[src/rtl/mybus_pkg.sv]
// mybus_pkg: shared receive-path types and default sizing for the MyBus deserialiser.
package mybus_pkg;
    typedef enum logic {IDLE, SHIFT} rx_state_e;
    localparam int MYBUS_WORD_W     = 8;
    localparam int MYBUS_RX_TIMEOUT = 15;
    localparam int MYBUS_RX_DEPTH   = 2;
endpackage

[src/rtl/mybus_rx_fifo.sv]
// mybus_rx_fifo: synchronous word FIFO; pointers carry a wrap bit to tell full from empty.
module mybus_rx_fifo
    import mybus_pkg::*;
#(
    parameter int DEPTH = MYBUS_RX_DEPTH,
    parameter int W     = MYBUS_WORD_W
) (
    input  logic         ck,
    input  logic         arst,
    input  logic         push,
    input  logic [W-1:0] din,
    input  logic         pop,
    output logic         full,
    output logic         empty,
    output logic [W-1:0] head
);
    localparam int AW = $clog2(DEPTH);
    logic [AW:0]  wr, rd;
    logic [W-1:0] mem [DEPTH];
    logic         pop_ok, push_ok;
    assign empty   = wr == rd;
    assign full    = (wr[AW] != rd[AW]) && (wr[AW-1:0] == rd[AW-1:0]);
    assign head    = mem[rd[AW-1:0]];
    assign pop_ok  = pop && !empty;
    // a pop on the same edge frees the slot a full FIFO would otherwise refuse
    assign push_ok = push && (!full || pop_ok);
    always_ff @(posedge ck) begin
        if (!arst) begin
            wr <= '0;
            rd <= '0;
            for (int i = 0; i < DEPTH; i++) mem[i] <= '0;
        end else begin
            if (push_ok) begin
                mem[wr[AW-1:0]] <= din;
                wr <= wr + 1'b1;
            end
            if (pop_ok) rd <= rd + 1'b1;
        end
    end
endmodule

[src/rtl/mybus_rx_deser.sv]
// mybus_rx_deser: LSB-first serial-to-word receiver with gap timeout, isolation discard
// and a small output FIFO behind valid/ready.
module mybus_rx_deser
    import mybus_pkg::*;
#(
    parameter int WIDTH      = MYBUS_WORD_W,
    parameter int TIMEOUT    = MYBUS_RX_TIMEOUT,
    parameter int FIFO_DEPTH = MYBUS_RX_DEPTH
) (
    input  logic             ck,
    input  logic             arst,
    input  logic             isolate_src,
    input  logic             execute,
    input  logic             data_tx,
    output logic [WIDTH-1:0] word_o,
    output logic             word_valid,
    input  logic             word_ready,
    output logic             busy,
    output logic             overflow_o,
    output logic             timeout_o
);
    localparam int CW = $clog2(WIDTH);
    localparam int GW = $clog2(TIMEOUT + 1);
    rx_state_e        state, state_n;
    logic [CW-1:0]    cnt, cnt_n;
    logic [GW-1:0]    gap, gap_n;
    logic [WIDTH-2:0] sreg, sreg_n;
    logic             done, abort, push_q, full, empty;
    logic [WIDTH-1:0] push_word;
    always_comb begin
        state_n = state;
        cnt_n   = cnt;
        gap_n   = gap;
        sreg_n  = sreg;
        done    = 1'b0;
        abort   = 1'b0;
        if (isolate_src) begin
            state_n = IDLE;
            cnt_n   = '0;
            gap_n   = '0;
        end else if (state == IDLE) begin
            if (execute) begin
                sreg_n[0] = data_tx;
                cnt_n     = CW'(1);
                gap_n     = '0;
                state_n   = SHIFT;
            end
        end else if (execute) begin
            gap_n = '0;
            if (cnt == CW'(WIDTH - 1)) begin
                done    = 1'b1;
                cnt_n   = '0;
                state_n = IDLE;
            end else begin
                sreg_n[cnt] = data_tx;
                cnt_n       = cnt + CW'(1);
            end
        end else if (gap == GW'(TIMEOUT - 1)) begin
            abort   = 1'b1;
            cnt_n   = '0;
            gap_n   = '0;
            state_n = IDLE;
        end else begin
            gap_n = gap + GW'(1);
        end
    end
    // completed word is pushed one edge later; overflow is judged at that push edge
    always_ff @(posedge ck) begin
        if (!arst) begin
            state      <= IDLE;
            cnt        <= '0;
            gap        <= '0;
            sreg       <= '0;
            push_q     <= 1'b0;
            push_word  <= '0;
            overflow_o <= 1'b0;
            timeout_o  <= 1'b0;
        end else begin
            state      <= state_n;
            cnt        <= cnt_n;
            gap        <= gap_n;
            sreg       <= sreg_n;
            push_q     <= done;
            push_word  <= {data_tx, sreg};
            overflow_o <= push_q && full && !word_ready;
            timeout_o  <= abort;
        end
    end
    assign busy       = state == SHIFT;
    assign word_valid = !empty;
    mybus_rx_fifo #(.DEPTH(FIFO_DEPTH), .W(WIDTH)) u_fifo (
        .ck    (ck),
        .arst  (arst),
        .push  (push_q),
        .din   (push_word),
        .pop   (word_ready),
        .full  (full),
        .empty (empty),
        .head  (word_o)
    );
endmodule

[config.mk]
export PLATFORM = ihp-sg13g2
export DESIGN_NAME = mybus_rx_deser
export DESIGN_NICKNAME = d
export VERILOG_FILES = /design/src/rtl/mybus_pkg.sv /design/src/rtl/mybus_rx_fifo.sv /design/src/rtl/mybus_rx_deser.sv
export SDC_FILE = /design/constraint.sdc
export NUM_CORES = 1
export LEC_CHECK = 0
export BUFFER_PORTS_ARGS = -buffer_cell sg13g2_buf_1
export CORE_ASPECT_RATIO = 0.6
export CORE_MARGIN = 24
export CORE_UTILIZATION = 35
export CTS_BUF_LIST = sg13g2_buf_16
export DETAILED_ROUTE_END_ITERATION = 7
export GPL_TIMING_DRIVEN = 1
export SYNTH_ARGS = -nofsm -noshare
export SYNTH_HDL_FRONTEND = slang
export SYNTH_SLANG_ARGS = --single-unit
[constraint.sdc]
create_clock -name ck -period 1.1 [get_ports ck]
set_input_delay 0.33 -clock ck [delete_from_list [all_inputs] [get_ports ck]]
set_output_delay 0.33 -clock ck [all_outputs]
set_load 0.005 [all_outputs]
==> results of run 1 <==
report_power, final:
group          total [mW]  switching (mW)  internal, mW
clock                1.70           0.514          1.19
sequential           2.33         0.00496          2.33
combinational      0.0767          0.0554        0.0213
per-layer routing:
layer / up-vias / wire length, um / GRT usage, %
Metal1: 892 / - / -
Metal2: 695 / 2960 / 8.10
Metal3: 21 / 2950 / 6.74
Metal4: 0 / 81 / 0
Metal5: - / 0 / 0
state kept, by name, summed over array words and instances, names as in the netlist, 2 cells and up, named ones only:
name	count
u_fifo.wr	2
u_fifo.rd	2
push_word	8
gap	4
cnt	3
u_fifo.mem	16
sreg	7
stage by stage:
stage / instance area (sq um) / instances
2_1_floorplan: 4320 / 263
3_3_place_gp: 4490 / 287
3_5_place_dp: 4490 / 287
4_1_cts: 4900 / 297
5_1_grt: 4940 / 301
6_report: 4940 / 301
Yosys cell counts, drive strengths merged:
| library cell | instances | area share (%) |
|---|---|---|
| and2 | 12 | 2.7 |
| nor3 | 9 | 2.0 |
| inv | 6 | 0.82 |
| nor2b | 6 | 1.5 |
| nand2 | 26 | 4.7 |
| nand3b | 3 | 0.96 |
| buf | 10 | 2.8 |
| a21oi | 31 | 7.3 |
| nand3 | 4 | 0.91 |
| nand2b | 21 | 4.8 |
| nand4 | 5 | 1.4 |
| o21ai | 7 | 1.6 |
| mux2 | 15 | 6.8 |
| xnor2 | 4 | 1.5 |
| nor2 | 7 | 1.3 |
| dfrbpq | 47 | 58 |
| a22oi | 1 | 0.27 |
| and3 | 1 | 0.32 |
| tiehi | 1 | 0.18 |
| xor2 | 1 | 0.36 |
layout by cell type, fill, tap and decap left out:
| cell type | count |
|---|---|
| nor2_1 | 7 |
| a22oi_1 | 1 |
| a21oi_2 | 2 |
| buf_16 | 9 |
| buf_4 | 1 |
| mux2_1 | 15 |
| tiehi | 47 |
| xnor2_1 | 4 |
| buf_8 | 1 |
| and2_1 | 12 |
| nor3_1 | 9 |
| dfrbpq_1 | 44 |
| nand3_1 | 4 |
| nand2_1 | 26 |
| dfrbpq_2 | 3 |
| buf_2 | 6 |
| xor2_1 | 1 |
| buf_1 | 30 |
| inv_1 | 7 |
| and3_1 | 1 |
| o21ai_1 | 7 |
| nand4_1 | 5 |
| nor2b_2 | 1 |
| nor2b_1 | 5 |
| nand2b_1 | 21 |
| nand3b_1 | 3 |
| a21oi_1 | 29 |
kinds of logic (layout without fill, tap and decap cells):
group	after synthesis	after routing	share of synthesized area, %
simple gates	94	94	20.6
flops	47	47	57.8
compound gates	39	39	9.19
buf+inv	16	54	3.64
mux	15	15	6.83
xor+xnor	5	5	1.82
other cells	1	47	0.182
layout make-up:
type / count / area [sq um] / area share (%)
Timing Repair Buffer: 38 / 310 / 6.28
Tie cell: 47 / 341 / 6.91
Multi-Input combinational cell: 153 / 1530 / 31.0
Inverter: 6 / 32.7 / 0.662
Clock inverter: 1 / 5.44 / 0.110
Clock buffer: 9 / 408 / 8.27
Sequential cell: 47 / 2310 / 46.7
worst min-delay path by stage:
stage | startpoint | end | slack (ps)
3_3_place_gp | sreg[6]$_SDFFE_PN0P_ | push_word[6]$_SDFF_PN0_ | 260
6_report | sreg[6]$_SDFFE_PN0P_ | push_word[6]$_SDFF_PN0_ | 270
5_1_grt | sreg[5]$_SDFFE_PN0P_ | push_word[5]$_SDFF_PN0_ | 270
3_5_place_dp | sreg[6]$_SDFFE_PN0P_ | push_word[6]$_SDFF_PN0_ | 260
4_1_cts | sreg[1]$_SDFFE_PN0P_ | push_word[1]$_SDFF_PN0_ | 270
2_1_floorplan | sreg[1]$_SDFFE_PN0P_ | push_word[1]$_SDFF_PN0_ | 250
critical path: cells and delay by family (launching register included):
kind                   cells  cell delay (ps)
buffers and inverters      1               80
muxes                      1              190
DFF                        1              260
what timing repair did:
action                                  CTS  global route
setup buffers                             0             4
endpoints found under the setup margin    8             3
cloned                                    0             0
resized for setup                         1             4
pin swaps                                 0             2
==> results.sh, run 1 <==
export IMPL_run_status="complete, no violations"
export IMPL_grt_max_degree=9
export IMPL_antenna_found_initial=0
export IMPL_hp_class="reg2reg"
export IMPL_cts_hold_buffers_added=0
export IMPL_p_leak_nw=400
export IMPL_portBuffers=17
export IMPL_gr_total_overflow=0
export IMPL_worstReg2RegStart="u_fifo.rd[1]$_SDFFE_PN0P_"
export IMPL_yosys_register_bits=47
export IMPL_via_per_inst=5.34
export IMPL_syn_avg_cell_area_sq_um=18.4
export IMPL_drive_above_1_share_pct=7.64
export IMPL_synth_area_sq_um=3990
export IMPL_p_per_area_nw_per_um2=833
export IMPL_period_needed_ps=1030
export IMPL_io_pins=18
export IMPL_row_count=21
export IMPL_r2r_cells=5
export IMPL_cts_tree="done"
export IMPL_drt_wirelength_per_cell_um=19.9
export IMPL_fin_tns_setup_ps=0
export IMPL_cp_endpoint="word_o[2]"
export IMPL_die_h_um=131
export IMPL_r2r_setup_slack_ps=130
export IMPL_tightest_slew_ps=159
export IMPL_fin_crit_sh_pct=93.5
export IMPL_setup_slack_ps=71.0
export IMPL_fin_util_pct=45.1
export IMPL_cts_htree_levels=3
export IMPL_peakVddDrop_mv=10.4
export IMPL_max_freq_ghz=0.972
export IMPL_power_total_mw=4.11
export IMPL_clock_sinks=47
export IMPL_critPathMaxStageDelay_ps=260
export IMPL_gp_congestion=0.460
export IMPL_drtIter0Drc=107
export IMPL_routed_wl_um=5990
export IMPL_crit_arrival_ps=700
export IMPL_max_cap_viol_count=0
export IMPL_cts_buffers=9
export IMPL_clk_pin_slew_ps=20
export IMPL_start_util_pct=36.5
export IMPL_n_antenna_cell=0
export IMPL_worstSetupStartpointType="flop"
export IMPL_clk_latency_ps=160
export IMPL_die_area_sq_um=24300
export IMPL_core_area_sq_um=10900
export IMPL_cts_root_buf="buf_16"
export IMPL_whs_path_depth=1
export IMPL_yosysWarningCount=1
export IMPL_nFillCells=649
export IMPL_slew_viol_final=0
export IMPL_crit_path_end_kind="output port"
export IMPL_area_growth_pct=23.9
export IMPL_dp_slack_ps=-26.6
export IMPL_setup_viol=0
export IMPL_clock_skew_ps=4.02
export IMPL_clk_path_buf_depth=2
export IMPL_drcViolationCount=0
export IMPL_rsz0062_at_grt="no"
export IMPL_ys_types=25
export IMPL_num_vias=1608
export IMPL_track_usage_pct=3.68
export IMPL_grt_pass1_vias=1661
export IMPL_drv_fanout=0
export IMPL_slew_headroom_pct=93.7
export IMPL_dpl_hpwl_um=4570
export IMPL_tapCellCount=0
export IMPL_critical_path_class="reg2out"
export IMPL_grt_pass1_wl_um=10000
export IMPL_firstDrtPassIters=4
export IMPL_die_w_um=186
export IMPL_worstPathRequired_ps=770
export IMPL_worst_path_max_fanout=8
export IMPL_fin_nets=308
export IMPL_worstPathCellList="mux2_1 -> buf_2"
export IMPL_hold_viol_final=0
export IMPL_crit_slowest_cell="dfrbpq_2"
export IMPL_holdWs_ps=266
export IMPL_r2r_end="u_fifo.mem[0][3]$_SDFFCE_PN0P_"
export IMPL_detail_route_antenna_nets=0
export IMPL_synth_seq_area_share_pct=57.8
export IMPL_synth_cells=217
No activity file was read; power rests on OpenSTA's default activity.
==> run 2, diff against run 1 <==
--- a/config.mk
+++ b/config.mk
@@ -5,11 +5,13 @@
 export SDC_FILE = /design/constraint.sdc
 export NUM_CORES = 1
 export LEC_CHECK = 0
+export ABC_AREA = 1
 export BUFFER_PORTS_ARGS = -buffer_cell sg13g2_buf_1
 export CORE_ASPECT_RATIO = 0.6
 export CORE_MARGIN = 24
 export CORE_UTILIZATION = 35
 export CTS_BUF_LIST = sg13g2_buf_16
+export CTS_CLUSTER_SIZE = 8
 export DETAILED_ROUTE_END_ITERATION = 7
 export GPL_TIMING_DRIVEN = 1
 export SYNTH_ARGS = -nofsm -noshare
==> run 2 against run 1 <==
Synthesized cell count is 19% higher. Worst hold slack worse by 6.2 ps. Critical path depth is 3 higher. Total power hardly changed. Clock-buffer cell count stayed put. Sequential share of layout area is 1.1 points lower. Maximum frequency is 0.29% lower. Critical path type is now reg2reg. Critical endpoint is now u_fifo.mem[0][1]$_SDFFCE_PN0P_. Largest power group unchanged.
==> results.sh, run 2 <==
export IMPL_crit_family="simple AND/OR/NAND/NOR gates"
export IMPL_yosys_register_bits=47
export IMPL_drtIter0Drc=65
export IMPL_die_w_um=186
export IMPL_worstHoldStart="sreg[3]$_SDFFE_PN0P_"
export IMPL_routed_wl_um=6540
export IMPL_hp_class="reg2reg"
export IMPL_p_leak_nw=389
export IMPL_tapCellCount=0
export IMPL_p_int_mw=3.54
export IMPL_grt_pass1_wl_um=10600
export IMPL_start_util_pct=36.7
export IMPL_final_common_cell="nand2_1"
export IMPL_clk_pin_slew_ps=20
export IMPL_drt_wirelength_per_cell_um=18.9
export IMPL_layout_common_cells="48 x nand2_1, 47 x tiehi, 45 x dfrbpq_1"
export IMPL_synth_area_sq_um=4030
export IMPL_hold_viol_final=0
export IMPL_row_count=21
export IMPL_drcViolationCount=0
export IMPL_die_area_sq_um=24400
export IMPL_ys_types=23
export IMPL_crit_path_end_kind="flop"
export IMPL_clock_power_share_pct=41.3
export IMPL_grt_pass1_vias=1846
export IMPL_area_growth_pct=25.5
export IMPL_synthTopCellsByArea="dfrbpq_1 57%, nand3_1 9.0%, nand2_1 8.8%, inv_1 4.7%, o21ai_1 4.7%"
export IMPL_antenna_found_initial=0
export IMPL_drv_fanout=0
export IMPL_period_needed_ps=1030
export IMPL_whs_path_depth=2
export IMPL_synthTopCellsByCount="49 x nand2_1, 47 x dfrbpq_1, 40 x nand3_1"
export IMPL_synth_cells=259
export IMPL_seq_power_share_pct=56.8
export IMPL_largest_register="u_fifo.mem"
export IMPL_clk_latency_ps=160
export IMPL_track_usage_pct=3.84
export IMPL_cts_buffers=9
export IMPL_largest_reg_flops=16
export IMPL_cts_root_buf="buf_16"
export IMPL_cts_htree_levels=3
export IMPL_worstSetupStartpointType="flop"
export IMPL_setup_viol=0
export IMPL_detail_route_antenna_nets=0
export IMPL_max_cap_viol_count=0
export IMPL_p_per_area_nw_per_um2=813
export IMPL_switching_share_pct=13.9
export IMPL_tightest_slew_ps=191
export IMPL_gp_congestion=0.460
export IMPL_largestRegisters="u_fifo.mem x16, push_word x8, sreg x7"
export IMPL_r2r_setup_slack_ps=70
export IMPL_grt_max_degree=9
export IMPL_critPathMaxStageDelay_ps=190
export IMPL_r2r_end="u_fifo.mem[0][1]$_SDFFCE_PN0P_"
export IMPL_io_pins=18
export IMPL_slew_viol_final=0
export IMPL_power_switching_uw=573
export IMPL_synth_seq_area_share_pct=57.2
export IMPL_n_antenna_cell=0
export IMPL_worstPathRequired_ps=1120
export IMPL_peakVddDrop_mv=16.5
export IMPL_gr_total_overflow=0
export IMPL_yosysWarningCount=1
export IMPL_clk_path_buf_depth=2
export IMPL_core_area_sq_um=11000
export IMPL_worstReg2RegStart="u_fifo.rd[0]$_SDFFE_PN0P_"
export IMPL_yosysMostFrequentCell="nand2_1"
export IMPL_synth_top_area_share_pct=57.2
export IMPL_cp_num_buf_inv=0
export IMPL_drive_above_1_share_pct=7.80
export IMPL_crit_arrival_ps=1060
export IMPL_dpl_hpwl_um=5050
export IMPL_nFillCells=683
export IMPL_via_per_inst=5.14
export IMPL_r2r_cells=5
export IMPL_synth_ff_type="dfrbpq_1"
export IMPL_yosys_area_top_type="dfrbpq_1"
export IMPL_cts_tree="done"
export IMPL_clock_sinks=47
export IMPL_portBuffers=17
export IMPL_max_freq_ghz=0.969
export IMPL_fin_nets=353
export IMPL_run_status="complete, no violations"
export IMPL_cts_hold_buffers_added=0
export IMPL_num_vias=1778
export IMPL_holdWs_ps=260
export IMPL_whs_endpoint="push_word[3]$_SDFF_PN0_"
export IMPL_firstDrtPassIters=4
export IMPL_crit_slowest_cell="dfrbpq_2"
export IMPL_combPwrFrac_pct=1.9
export IMPL_die_h_um=131
export IMPL_worstPathCellList="xnor2_1 -> nand3_1 -> nand2_1 -> nand2_2 -> o21ai_1"
export IMPL_syn_avg_cell_area_sq_um=15.6
export IMPL_critical_path_class="reg2reg"
export IMPL_slew_headroom_pct=92.4
export IMPL_worst_path_max_fanout=8
export IMPL_fin_crit_sh_pct=93.8
export IMPL_fin_util_pct=46.1
export IMPL_clock_skew_ps=3.23
export IMPL_power_total_mw=4.11
-- run 2: what timing repair did --
item                                    4_1_cts  5_1_grt
resized for setup                             0        4
setup buffers                                 0        2
endpoints found under the setup margin        0       24
-- run 2: layout make-up --
class                      count  area, sq um  area share (%)
inverter                      37          209            4.13
clock inverter                 1         5.44           0.108
sequential                    47         2310            45.6
timing repair buffer          38          341            6.75
clock buffer                   9          408            8.08
tie                           47          341            6.75
multi-input combinational    167         1440            28.6
-- run 2: worst reg2reg max path: stages, from the launching register on --
cell      delay, ps
dfrbpq_2        190
xnor2_1         150
nand3_1         190
nand2_1          90
nand2_2         140
o21ai_1         130
-- run 2: metal layers --
| metal | global-route usage, % | wire [um] | vias up |
|---|---|---|---|
| Metal4 | 0.0542 | 137 | 0 |
| Metal2 | 8.36 | 3190 | 743 |
| Metal3 | 7.06 | 3210 | 28 |
| Metal1 | - | - | 1007 |
| Metal5 | 0 | 0 | - |
-- run 2: worst max path at each step --
stage / cells past startpoint / to / startpoint
global route: 5 / u_fifo.mem[0][4]$_SDFFCE_PN0P_ / u_fifo.rd[0]$_SDFFE_PN0P_
finish: 5 / u_fifo.mem[0][1]$_SDFFCE_PN0P_ / u_fifo.rd[0]$_SDFFE_PN0P_
CTS: 4 / word_o[2] / flop
detailed placement: 6 / u_fifo.mem[0][1]$_SDFFCE_PN0P_ / word_ready
global placement: 7 / sreg[5]$_SDFFE_PN0P_ / execute
floorplan: 6 / u_fifo.mem[0][0]$_SDFFCE_PN0P_ / arst
-- run 2: metrics by stage --
| step | instance area [sq um] | cells | TNS [ps] | worst slack, ps |
|---|---|---|---|---|
| CTS | 5030 | 344 | 0 | 5.11 |
| global placement | 4620 | 334 | 0 | 15.2 |
| finish | 5050 | 346 | 0 | 68.0 |
| floorplan | 4360 | 305 | 0 | 123 |
| global route | 5050 | 346 | -64.0 | -17.7 |
| detailed placement | 4620 | 334 | -24.2 | -10.9 |
-- run 2: logic make-up after synthesis --
logic type / Yosys count / share of synthesized area [%]
XOR/XNOR: 3 / 1.08
AND/OR/NAND/NOR: 124 / 25.5
AO/OA/AOI/OAI: 40 / 9.23
flip-flops: 47 / 57.2
buffers and inverters: 44 / 6.89
other: 1 / 0.180
-- run 2: power groups by stage --
stage / combinational [mW] / sequential [mW] / clock [mW]
global placement: 0.0741 / 2.35 / 0
floorplan: 0.0528 / 2.35 / 0
global route: 0.0888 / 2.34 / 1.81
CTS: 0.0760 / 2.33 / 1.74
finish: 0.0770 / 2.34 / 1.70
detailed placement: 0.0751 / 2.35 / 0
